File: config.mk
export PLATFORM = ihp-sg13g2
export DESIGN_NAME = alarm_editor
export DESIGN_NICKNAME = d
export VERILOG_FILES = /design/src/rtl/alarm_editor.sv
export SDC_FILE = /design/constraint.sdc
export NUM_CORES = 1
export LEC_CHECK = 0
export BUFFER_PORTS_ARGS = -buffer_cell sg13g2_buf_2
export CORE_MARGIN = 24
export CORE_UTILIZATION = 40
export CTS_BUF_LIST = sg13g2_buf_16
export CTS_CLUSTER_DIAMETER = 100
export CTS_CLUSTER_SIZE = 7
export DETAILED_ROUTE_END_ITERATION = 10
export HOLD_SLACK_MARGIN = 0.15
export PLACE_DENSITY = 0.64
export SYNTH_ARGS = -nofsm -noshare
export SYNTH_HDL_FRONTEND = slang
export SYNTH_SLANG_ARGS = --single-unit
File: constraint.sdc
create_clock -name clk -period 4.2 [get_ports clk]
set_input_delay 0.84 -clock clk [delete_from_list [all_inputs] [get_ports clk]]
set_output_delay 0.84 -clock clk [all_outputs]
set_load 0.1 [all_outputs]
File: src/rtl/alarm_editor.sv
// Key-driven editor for the three alarm slots: holds committed H/M/S per slot,
// edits a shadow copy and drives the display with the shadow plus a blink phase.
module alarm_editor #(
  parameter int unsigned TIMEOUT_CYC = 500_000_000,
  parameter int unsigned BLINK_CYC   = 25_000_000
) (
  input  logic       clk,
  input  logic       rst,
  input  logic       key_mode,
  input  logic       key_sel,
  input  logic       key_inc,
  input  logic       key_dec,
  input  logic       key_clr,
  output logic [5:0] alarm1_hour,
  output logic [5:0] alarm1_minute,
  output logic [5:0] alarm1_second,
  output logic [5:0] alarm2_hour,
  output logic [5:0] alarm2_minute,
  output logic [5:0] alarm2_second,
  output logic [5:0] alarm3_hour,
  output logic [5:0] alarm3_minute,
  output logic [5:0] alarm3_second,
  output logic       edit_active,
  output logic [1:0] edit_slot,
  output logic [1:0] edit_field,
  output logic [5:0] edit_hour,
  output logic [5:0] edit_minute,
  output logic [5:0] edit_second,
  output logic       blink
);

  // Handshake: keys are single-cycle strobes with no back-pressure; every
  // strobe sampled at a rising edge is consumed on that edge, none are queued.

  localparam int TW = (TIMEOUT_CYC > 2) ? $clog2(TIMEOUT_CYC) : 1;
  localparam int BW = (BLINK_CYC > 1) ? $clog2(BLINK_CYC) : 1;

  typedef enum logic {IDLE, EDIT} state_t;

  state_t          state;
  logic [5:0]      c_hour   [1:3];
  logic [5:0]      c_minute [1:3];
  logic [5:0]      c_second [1:3];
  logic [TW-1:0]   tcnt;
  logic [BW-1:0]   bcnt;
  logic            any_key;
  logic            timeout_hit;
  logic            blink_wrap;

  function automatic logic [5:0] wrap_inc(input logic [5:0] v, input logic [5:0] top);
    return (v >= top) ? 6'd0 : v + 6'd1;
  endfunction

  function automatic logic [5:0] wrap_dec(input logic [5:0] v, input logic [5:0] top);
    return (v == 6'd0 || v > top) ? top : v - 6'd1;
  endfunction

  assign any_key     = key_mode | key_sel | key_inc | key_dec | key_clr;
  assign timeout_hit = (tcnt == TW'(TIMEOUT_CYC - 2));
  assign blink_wrap  = (bcnt == BW'(BLINK_CYC - 1));
  assign edit_active = (state == EDIT);

  assign alarm1_hour   = c_hour[1];
  assign alarm1_minute = c_minute[1];
  assign alarm1_second = c_second[1];
  assign alarm2_hour   = c_hour[2];
  assign alarm2_minute = c_minute[2];
  assign alarm2_second = c_second[2];
  assign alarm3_hour   = c_hour[3];
  assign alarm3_minute = c_minute[3];
  assign alarm3_second = c_second[3];

  always_ff @(posedge clk) begin
    if (rst) begin
      state       <= IDLE;
      edit_slot   <= 2'd0;
      edit_field  <= 2'd0;
      edit_hour   <= 6'd0;
      edit_minute <= 6'd0;
      edit_second <= 6'd0;
      blink       <= 1'b0;
      tcnt        <= '0;
      bcnt        <= '0;
      for (int i = 1; i <= 3; i++) begin
        c_hour[i]   <= 6'd0;
        c_minute[i] <= 6'd0;
        c_second[i] <= 6'd0;
      end
    end else begin
      case (state)
        IDLE: begin
          if (key_mode) begin
            state       <= EDIT;
            edit_slot   <= 2'd1;
            edit_field  <= 2'd0;
            edit_hour   <= c_hour[1];
            edit_minute <= c_minute[1];
            edit_second <= c_second[1];
            blink       <= 1'b1;
            tcnt        <= '0;
            bcnt        <= '0;
          end
        end
        EDIT: begin
          if (any_key) begin
            tcnt  <= '0;
            bcnt  <= '0;
            blink <= 1'b1;
          end else begin
            tcnt <= tcnt + 1'b1;
            if (blink_wrap) begin
              bcnt  <= '0;
              blink <= ~blink;
            end else begin
              bcnt <= bcnt + 1'b1;
            end
          end

          if (key_mode) begin
            c_hour[edit_slot]   <= edit_hour;
            c_minute[edit_slot] <= edit_minute;
            c_second[edit_slot] <= edit_second;
            if (edit_slot == 2'd3) begin
              state       <= IDLE;
              edit_slot   <= 2'd0;
              edit_field  <= 2'd0;
              edit_hour   <= 6'd0;
              edit_minute <= 6'd0;
              edit_second <= 6'd0;
              blink       <= 1'b0;
            end else begin
              // Reload reads the next slot's old value; only the current slot is written here.
              edit_slot   <= edit_slot + 2'd1;
              edit_field  <= 2'd0;
              edit_hour   <= c_hour[edit_slot + 2'd1];
              edit_minute <= c_minute[edit_slot + 2'd1];
              edit_second <= c_second[edit_slot + 2'd1];
            end
          end else if (key_clr) begin
            edit_hour   <= 6'd0;
            edit_minute <= 6'd0;
            edit_second <= 6'd0;
          end else if (key_sel) begin
            edit_field <= (edit_field == 2'd2) ? 2'd0 : edit_field + 2'd1;
          end else if (key_inc) begin
            case (edit_field)
              2'd0:    edit_hour   <= wrap_inc(edit_hour, 6'd23);
              2'd1:    edit_minute <= wrap_inc(edit_minute, 6'd59);
              default: edit_second <= wrap_inc(edit_second, 6'd59);
            endcase
          end else if (key_dec) begin
            case (edit_field)
              2'd0:    edit_hour   <= wrap_dec(edit_hour, 6'd23);
              2'd1:    edit_minute <= wrap_dec(edit_minute, 6'd59);
              default: edit_second <= wrap_dec(edit_second, 6'd59);
            endcase
          end else if (timeout_hit) begin
            state       <= IDLE;
            edit_slot   <= 2'd0;
            edit_field  <= 2'd0;
            edit_hour   <= 6'd0;
            edit_minute <= 6'd0;
            edit_second <= 6'd0;
            blink       <= 1'b0;
            tcnt        <= '0;
            bcnt        <= '0;
          end
        end
        default: state <= IDLE;
      endcase
    end
  end

endmodule

==> results_dict.tcl, run 1 <==
set metrics [dict create \
    status "finished with violations" \
    failed_checks "fanout limit" \
    final_nets 1256 \
    ys_types 35 \
    period_minus_slack_ns 2.37 \
    ys_ff_latch 132 \
    cp.required_ns 4.37 \
    portBuffers 84 \
    via_per_inst 5.99 \
    wl_per_cell_um 25.2 \
    regToRegSetupSlack_ns 2.12 \
    synthCells 1001 \
    taps 0 \
    worstMarginPinSlew_ns 0.576 \
    relSlewSlack 0.770 \
    setup-violations-final 0 \
    ys_warn_count 1 \
    fin_crit_sh 0.564 \
    slew_violations 0 \
    wl_metal2_um 16000 \
    cts_resized 0 \
    crit_type "in2reg" \
    syn_area_per_cell_um2 14.5 \
    ir_drop_mv 3.13 \
    ios 85 \
    synth_top_area_frac 0.444 \
    placed_cells 1198 \
    track_usage 0.0726 \
    cts_tree "built" \
    grt_pass1_vias 7630 \
    endpoint_kind "register" \
    netlist_area_mm2 0.0146 \
    crit_path_start_kind "primary input" \
    worstReg2RegStart "tcnt[16]$_SDFFE_PP0P_" \
    wl_metal4_um 1010 \
    powerDensity_mw_per_mm2 228 \
    fmax_ghz 0.422 \
    min-delay-start "bcnt[19]$_SDFFE_PP0P_" \
    rows 49 \
    initial_core_util 0.412 \
    postRouteAntennaNets 0 \
    power_leakage_nw 1170 \
    die_w_um 239 \
    hold-path-cell-count 2 \
    dr_wl_metal3_um 14500 \
    netlist.top_cell.by_area "dfrbpq_1" \
    place_congestion 0.509 \
    drt-initial-drc-count 407 \
    hold_buffers 0 \
    finalNonFillerCells 1251 \
    path_clk_slew_ns 0.02 \
    cts_root_buf "buf_16" \
    setup_slack_ns 1.83 \
    fin_tns_setup_ns 0 \
    cts_setup_buffers 0 \
    ys_top_cells_by_area "dfrbpq_1 44%, o21ai_1 7.2%, nand2_1 5.0%, a21oi_1 4.9%, buf_1 4.0%" \
    hold_viol 0 \
    grt_first_pass_wirelength_um 49200 \
    antenna_found_initial 0 \
    n_antenna_cell 0 \
    cts_htree_levels 5 \
    fin_skew_ns 0.00339 \
    drv_fanout 1 \
    grt_max_degree 17 \
    cp.arrival_ns 2.54 \
    rsz0062_at_grt "no" \
    clkLatencyLatePin_ns 0.28 \
    vias 7499 \
    dpl.hpwl_um 24500 \
    cts-buffers-inserted 49 \
    drc 0 \
    cp_max_fo 8 \
    ctsLongestPathBuffers 3 \
    regArea_mm2 0.00647 \
    cts_sinks 132 \
    rr_worst_depth 9 \
    drive_gt1_frac 0.114 \
    fillCellCount 2029 \
    netlist_top_cells_count "132 x dfrbpq_1, 115 x o21ai_1, 101 x nand2_1, 80 x buf_1, 79 x a21oi_1" \
    synth.most_common_cell "dfrbpq_1" \
    grt_overflow 0 \
    routed_wl_um 31500 \
    die_area_mm2 0.0570 \
    maxCapViolCount 0 \
    multi_input_area_mm2 0.00688 \
    hold_path.class "reg2reg" \
    pre_cts_slack_ns 1.56 \
    die_h_um 239 \
    syn_to_final_growth_pct 25.4 \
    core_area_mm2 0.0353 \
    fin_util 0.517 \
    hold_end "bcnt[19]$_SDFFE_PP0P_" \
    worst_r2r_endpoint "tcnt[26]$_SDFFE_PP0P_" \
    drt_first_pass_iters 5 \
    synth-main-ff-cell "dfrbpq_1" \
    yosysSeqAreaShare 0.444 \
]
[critical path: stages]
cell	delay [ns]
buf_2	0.06
buf_1	0.12
or2_1	0.17
nor4_2	0.37
nand2b_1	0.16
buf_1	0.17
nor2_2	0.17
buf_1	0.21
a21o_1	0.15
a21o_1	0.10
[state kept, by name, indices dropped and copies added (netlist names)]
name / flops
c_second: 18
edit_slot: 2
edit_minute: 6
edit_hour: 6
c_minute: 18
edit_second: 6
bcnt: 25
c_hour: 18
edit_active: 1
edit_field: 2
tcnt: 29
blink: 1
[worst max-delay path by stage]
stage	startpoint	end	slack, ns
floorplan	key_clr	bcnt[18]$_SDFFE_PP0P_	2.15
global placement	key_inc	bcnt[12]$_SDFFE_PP0P_	1.60
detailed placement	key_inc	tcnt[26]$_SDFFE_PP0P_	1.56
CTS	key_inc	tcnt[26]$_SDFFE_PP0P_	1.86
global route	key_mode	c_hour[1][0]$_SDFFCE_PN0P_	1.66
finish	key_inc	tcnt[26]$_SDFFE_PP0P_	1.83
[power breakdown]
part	total (mW)	internal, mW	switching, mW
Sequential	1.73	1.72	0.0103
Combinational	0.178	0.0495	0.128
Clock	2.25	1.69	0.561
[layout make-up]
cell class              count  share of cell area
clock inverters             4             0.00119
inverters                  57              0.0171
clock buffers              49               0.122
repair buffers            170              0.0760
multi-input cells         707               0.377
flip-flops and latches    132               0.354
tie cells                 132              0.0525
[per-layer routing]
metal | vias up | share of wire | track usage
Metal2 | 3376 | 0.51 | 0.171
Metal1 | 3952 | - | -
Metal4 | 0 | 0.032 | 0.000829
Metal5 | - | 0 | 0
Metal3 | 171 | 0.46 | 0.123
[cell families (layout without fill, tap and decap cells)]
logic type | after synthesis | after routing | share of synthesized area
mux | 10 | 10 | 0.0125
flops | 132 | 132 | 0.444
compound gates | 284 | 284 | 0.196
xor+xnor | 17 | 17 | 0.0170
other cells | 1 | 132 | 0.000499
buf+inv | 161 | 280 | 0.0826
simple gates | 396 | 396 | 0.247
[cell usage in the layout, fill, tap and decap left out, types with 9 or more instances in the layout]
cell,count
a21o_1,20
or2_1,11
mux2_1,10
a221oi_1,22
nand2b_1,53
a22oi_1,48
nor2b_1,23
dfrbpq_1,132
o21ai_1,115
nor3_1,41
buf_2,84
nand2_1,101
nor2_1,47
buf_16,49
and3_1,9
nor4_1,11
nand3b_1,13
xnor2_1,9
nand3_1,21
a21oi_1,79
and2_1,16
tiehi,132
inv_1,60
buf_1,86
nand4_1,31
[metrics by stage]
step / total power [mW] / hold WS [ns] / area [µm²]
after floorplan: 1.87 / 0.286 / 15500
after global placement: 1.91 / 0.301 / 16000
after detailed placement: 1.92 / 0.305 / 16000
after CTS: 4.17 / 0.313 / 18200
after global routing: 4.26 / 0.327 / 18200
final: 4.16 / 0.308 / 18200
Note: power is estimated with default switching activity, not from simulation.
==> run 2, diff against run 1 <==
--- a/config.mk
+++ b/config.mk
@@ -5,6 +5,7 @@
 export SDC_FILE = /design/constraint.sdc
 export NUM_CORES = 1
 export LEC_CHECK = 0
+export ABC_AREA = 1
 export BUFFER_PORTS_ARGS = -buffer_cell sg13g2_buf_2
 export CORE_MARGIN = 24
 export CORE_UTILIZATION = 40
==> constraint.sdc (replaced) <==
create_clock -name clk -period 2.3 [get_ports clk]
set_input_delay 0.46 -clock clk [delete_from_list [all_inputs] [get_ports clk]]
set_output_delay 0.46 -clock clk [all_outputs]
set_load 0.1 [all_outputs]
==> run 2 against run 1 <==
The run still ends with fanout limit unresolved; combinational power grew 140%; final cell count grew 1.0%; critical path depth is 2 higher; clock-buffer cell count unchanged; global-route usage grew 0.28 points; flip-flop and latch count did not move; sequential power is 84% higher; hold slack got worse by 0.012 ns; wire length down 3.1%; clock skew grew 0.0095 ns; largest power group unchanged.
==> results_dict.tcl, run 2 <==
set metrics [dict create \
    rr_worst_depth 12 \
    cts_resized 0 \
    portBuffers 84 \
    cp_max_fo 4 \
    wl_metal4_um 1180 \
    die_w_um 232 \
    wl_per_cell_um 24.2 \
    max_stage_delay_ns 0.23 \
    synthCells 982 \
    fin_crit_sh 0.816 \
    worst_r2r_endpoint "bcnt[24]$_SDFFE_PP0P_" \
    failed_checks "fanout limit" \
    cts_sinks 132 \
    die_area_mm2 0.0538 \
    cp.required_ns 2.46 \
    syn_to_final_growth_pct 29.5 \
    finalNonFillerCells 1264 \
    ys_ff_latch 132 \
    maxCapViolCount 0 \
    pwr-share-clk 0.533 \
    final_nets 1269 \
    slew_violations 0 \
    status "finished with violations" \
    cts_setup_buffers 0 \
    regToRegSetupSlack_ns 0.42 \
    synth_compound_area_frac 0.164 \
    cts-buffers-inserted 49 \
    hold_path.class "reg2reg" \
    final_cell_mix "217 x nand2_1, 132 x dfrbpq_1, 132 x tiehi, 114 x o21ai_1, 110 x inv_1" \
    fin_tns_setup_ns 0 \
    netlist.top_cell.by_area "dfrbpq_1" \
    crit_top_cell "nor3_2" \
    post_synth_mux_area_share 0 \
    worstReg2RegStart "bcnt[1]$_SDFFE_PP0P_" \
    min-delay-start "c_second[2][2]$_SDFFCE_PN0P_" \
    dr_wl_metal3_um 13800 \
    largest_register "tcnt" \
    worstMarginPinSlew_ns 0.377 \
    synth.most_common_cell "nand2_1" \
    n_antenna_cell 0 \
    powerDensity_mw_per_mm2 440 \
    cts_htree_levels 5 \
    cts_tree "built" \
    worstPathCellList "nand2_2 > nor3_2 > nand4_1 > nor3_2 > nand4_1 > nor3_2 > nand3_1 > nor3_2 > nand2_1 > nand2_1 > nand3_1 > a21oi_1" \
    p_int_mw 6.33 \
    taps 0 \
    largest_reg_flops 29 \
    endpoint_kind "register" \
    drive_gt1_frac 0.127 \
    drv_fanout 1 \
    sw_frac_of_total 0.180 \
    ys_types 32 \
    syn_area_per_cell_um2 13.8 \
    grt_max_degree 17 \
    yosys.area_share.simple 0.273 \
    drt_first_pass_iters 4 \
    yosysSeqAreaShare 0.478 \
    fmax_ghz 0.533 \
    hold-path-cell-count 2 \
    top_regs "tcnt: 29 flops, bcnt: 25 flops" \
    yosys.area_share.xor_xnor 0.0107 \
    cts_root_buf "buf_16" \
    path_clk_slew_ns 0.02 \
    via_per_inst 5.76 \
    initial_core_util 0.406 \
    postRouteAntennaNets 0 \
    period_minus_slack_ns 1.88 \
    ios 85 \
    track_usage 0.0753 \
    rows 48 \
    antenna_found_initial 0 \
    grt_pass1_vias 7208 \
    place_congestion 0.530 \
    crit_type "reg2reg" \
    synth-main-ff-cell "dfrbpq_1" \
    combPwrFrac 0.054 \
    routed_wl_um 30600 \
    grt_first_pass_wirelength_um 47700 \
    netlist_top_cells_count "217 x nand2_1, 132 x dfrbpq_1, 114 x o21ai_1, 106 x inv_1, 97 x a21oi_1" \
    clkLatencyLatePin_ns 0.29 \
    drt-initial-drc-count 383 \
    mostFrequentLayoutCell "nand2_1" \
    setup-violations-final 0 \
    pwr-share-seq 0.413 \
    hold_viol 0 \
    ys_warn_count 1 \
    grt_overflow 0 \
    ctsLongestPathBuffers 3 \
    netlist_area_mm2 0.0135 \
    vias 7275 \
    fin_skew_ns 0.0128 \
    ys_top_cells_by_area "dfrbpq_1 48%, nand2_1 12%, o21ai_1 7.6%, a21oi_1 6.5%, inv_1 4.3%" \
    wl_metal2_um 15600 \
    power_leakage_nw 1080 \
    switching_power_mw 1.39 \
    synth_top_area_frac 0.478 \
    dpl.hpwl_um 23800 \
    placed_cells 1211 \
    drc 0 \
    ir_drop_mv 7.43 \
    hold_end "c_second[2][2]$_SDFFCE_PN0P_" \
    rsz0062_at_grt "no" \
    hold_buffers 0 \
    die_h_um 232 \
    relSlewSlack 0.849 \
    slowest_stage "nand4_1" \
    synth_comb_area_leader "simple AND/OR/NAND/NOR gates" \
    fin_util 0.526 \
    core_area_mm2 0.0334 \
    cp.arrival_ns 2.03 \
    crit_path_start_kind "register" \
]
-- run 2: cell types whose count changed after synthesis, sizes merged, moves of 20 or more --
cell    before  now
nand2      101  223
buf        104   46
inv         57  110
a22oi       48   12
nand2b      55   20
nand3       21   52
nor2        49   77
a21oi       79   99
-- run 2: worst max path at each step --
stage / cells past startpoint / startpoint / to / slack (ns)
after floorplan: 13 / key_clr / bcnt[20]$_SDFFE_PP0P_ / 0.53
after global placement: 11 / key_clr / edit_second[2]$_SDFFE_PP0P_ / 0.21
after detailed placement: 13 / key_clr / bcnt[20]$_SDFFE_PP0P_ / 0.11
after CTS: 13 / key_clr / bcnt[20]$_SDFFE_PP0P_ / 0.41
after global routing: 12 / bcnt[1]$_SDFFE_PP0P_ / bcnt[24]$_SDFFE_PP0P_ / 0.20
final: 12 / bcnt[1]$_SDFFE_PP0P_ / bcnt[24]$_SDFFE_PP0P_ / 0.42
-- run 2: logic make-up (layout without fill, tap and decap cells) --
family	Yosys count	after routing
simple gates	448	448
flops	132	132
buf+inv	156	307
other cells	1	132
xor+xnor	10	10
compound gates	235	235
-- run 2: routing by layer --
| metal | vias up | part of all wire | GRT usage |
|---|---|---|---|
| Metal1 | 3796 | - | - |
| Metal2 | 3294 | 0.51 | 0.183 |
| Metal3 | 183 | 0.45 | 0.124 |
| Metal4 | 2 | 0.039 | 0.000161 |
| Metal5 | - | 0.00049 | 0 |
-- run 2: area by class of cell --
cell class | instances | area, µm²
flip-flops and latches | 132 | 6470
clock buffers | 49 | 2220
inverters | 110 | 606
clock inverters | 4 | 21.8
fillers | 1954 | 15800
repair buffers | 144 | 1200
multi-input cells | 693 | 6050
tie cells | 132 | 958
-- run 2: stage by stage --
step / cell area, µm² / hold slack (ns) / power [mW] / setup WS, ns
floorplan: 14500 / 0.272 / 3.50 / 0.531
global placement: 15300 / 0.293 / 3.62 / 0.211
detailed placement: 15300 / 0.295 / 3.62 / 0.113
CTS: 17500 / 0.301 / 7.74 / 0.405
global route: 17500 / 0.318 / 7.91 / 0.204
finish: 17500 / 0.296 / 7.72 / 0.423
-- run 2: worst max-delay path: cells and delay by family, from the launching register on --
kind,cells,cell delay [ns]
AO/OA/AOI/OAI,1,0.07
flip-flops,1,0.20
AND/OR/NAND/NOR,11,1.51
-- run 2: power groups by stage --
stage	Sequential (mW)	Combinational, mW	Clock [mW]
2_1_floorplan	3.30	0.199	0
3_3_place_gp	3.20	0.417	0
3_5_place_dp	3.20	0.416	0
4_1_cts	3.18	0.418	4.14
5_1_grt	3.19	0.459	4.26
6_report	3.18	0.420	4.11
==> run 3, diff against run 2 <==
==> constraint.sdc (replaced) <==
create_clock -name clk -period 1.75 [get_ports clk]
set_input_delay 0.35 -clock clk [delete_from_list [all_inputs] [get_ports clk]]
set_output_delay 0.35 -clock clk [all_outputs]
set_load 0.1 [all_outputs]
==> run 3 against run 2 <==
The run still ends with fanout limit unresolved; sequential power grew 31%; critical path type unchanged; critical path depth is 2 higher; highest routed layer is now Metal4; register-to-register slack worse by 0.39 ns; worst setup slack got worse by 0.39 ns; non-clock buffer count grew 51.
==> results_dict.tcl, run 3 (synthesized netlist as in run 2, its figures left out) <==
set metrics [dict create \
    antenna_found_initial 0 \
    die_w_um 232 \
    postRouteAntennaNets 0 \
    cts_root_buf "buf_16" \
    dpl.hpwl_um 24200 \
    top_regs "tcnt: 29 flops, bcnt: 25 flops" \
    cp_num_buf_inv 1 \
    power_leakage_nw 1060 \
    worstMarginPinSlew_ns 0.474 \
    wl_per_cell_um 23.8 \
    slew_violations 0 \
    cp_max_fo 4 \
    placed_cells 1244 \
    clkLatencyLatePin_ns 0.29 \
    n_antenna_cell 0 \
    track_usage 0.0770 \
    wl_metal4_um 1160 \
    fin_tns_setup_ns 0 \
    fin_crit_sh 0.982 \
    crit_top_cell "nor3_2" \
    fin_area_mm2 0.0180 \
    grt_overflow 0 \
    taps 0 \
    status "finished with violations" \
    cts_sinks 132 \
    syn_to_final_growth_pct 33.1 \
    largest_register "tcnt" \
    mostFrequentLayoutCell "nand2_1" \
    endpoint_kind "register" \
    via_per_inst 5.66 \
    multi_input_area_mm2 0.00609 \
    maxCapViolCount 0 \
    ios 85 \
    relSlewSlack 0.811 \
    regArea_mm2 0.00648 \
    fmax_ghz 0.582 \
    crit_path_start_kind "register" \
    fin_util 0.540 \
    die_area_mm2 0.0538 \
    setup-violations-final 0 \
    finalNonFillerCells 1316 \
    powerDensity_mw_per_mm2 564 \
    portBuffers 84 \
    drt_first_pass_iters 4 \
    max_stage_delay_ns 0.19 \
    final_cell_mix "215 x nand2_1, 132 x tiehi, 125 x dfrbpq_1, 114 x o21ai_1, 105 x inv_1" \
    die_h_um 232 \
    fillCellCount 1892 \
    initial_core_util 0.406 \
    grt_pass1_vias 7282 \
    drive_gt1_frac 0.152 \
    vias 7448 \
    drt-initial-drc-count 339 \
    rsz0062_at_grt "yes" \
    hold_buffers 0 \
    hold_viol 0 \
    place_area_mm2 0.0156 \
    cts_tree "built" \
    worstPathCellList "nand2_2 > nor2_2 > nand4_1 > nor3_2 > nand4_1 > buf_1 > nor3_2 > nand3_1 > nor3_2 > nand3_1 > nand2_1 > nand2_1 > nand2_2 > a21oi_2" \
    cts_htree_levels 5 \
    cts-buffers-inserted 49 \
    grt_max_degree 17 \
    crit_type "reg2reg" \
    cp_top_family "simple AND/OR/NAND/NOR gates" \
    finalPower_mw 10.2 \
    final_nets 1320 \
    routed_wl_um 31300 \
    rows 48 \
    failed_checks "fanout limit" \
    ir_drop_mv 25.4 \
    slowest_stage "dfrbpq_1" \
    ctsLongestPathBuffers 3 \
    largest_reg_flops 29 \
    cp.required_ns 1.91 \
    dr_wl_metal3_um 14200 \
    hold_path.class "reg2reg" \
    grt_first_pass_wirelength_um 48500 \
    place_congestion 0.546 \
    core_area_mm2 0.0334 \
    drv_fanout 1 \
    path_clk_slew_ns 0.02 \
    fin_skew_ns 0.00696 \
    period_minus_slack_ns 1.72 \
    drc 0 \
    cp.arrival_ns 1.88 \
    wl_metal2_um 16000 \
]
## run 3: worst reg2reg max path: stages, from the launching register on
cell	delay, ns
dfrbpq_1	0.19
nand2_2	0.06
nor2_2	0.07
nand4_1	0.16
nor3_2	0.11
nand4_1	0.18
buf_1	0.13
nor3_2	0.09
nand3_1	0.13
nor3_2	0.17
nand3_1	0.11
nand2_1	0.05
nand2_1	0.06
nand2_2	0.04
a21oi_2	0.05
## run 3: report_power, final
group	internal, mW	switching [mW]
logic	0.124	0.441
registers	4.15	0.0354
clock network	4.06	1.36
## run 3: cell type report
cell class | count | share of cell area
Timing Repair Buffer | 195 | 0.0902
Clock buffer | 49 | 0.123
Tie cell | 132 | 0.0532
Multi-Input combinational cell | 693 | 0.338
Clock inverter | 5 | 0.00151
Inverter | 110 | 0.0342
Sequential cell | 132 | 0.359
## run 3: metal layers
layer | part of all wire | global-route usage | up-vias
Metal1 | - | - | 3907
Metal2 | 0.51 | 0.190 | 3352
Metal3 | 0.45 | 0.125 | 189
Metal4 | 0.037 | 0 | 0
Metal5 | 0 | 0 | -
## run 3: path summary, 6_finish.rpt
path,start,end,slack (ns),cells after the start
hold reg to reg,c_minute[2][0]$_SDFFCE_PN0P_,c_minute[2][0]$_SDFFCE_PN0P_,0.30,2
hold / removal,c_minute[2][0]$_SDFFCE_PN0P_,c_minute[2][0]$_SDFFCE_PN0P_,0.30,2
setup / recovery,tcnt[3]$_SDFFE_PP0P_,tcnt[28]$_SDFFE_PP0P_,0.03,14
setup reg to reg,tcnt[3]$_SDFFE_PP0P_,tcnt[28]$_SDFFE_PP0P_,0.03,14
## run 3: timing repair
item / CTS / global route
setup endpoints to repair: 2 / 25
setup buffers: 2 / 16
gates resized for setup: 0 / 25
gates cloned: 0 / 0
pin swaps: 1 / 2
## run 3: stage by stage
stage	hold WS (ns)	worst slack (ns)
after floorplan	0.272	0.0913
final	0.303	0.0318
after global routing	0.322	-0.0729
after detailed placement	0.294	-0.0871
after global placement	0.292	0.00457
after CTS	0.301	0.0265
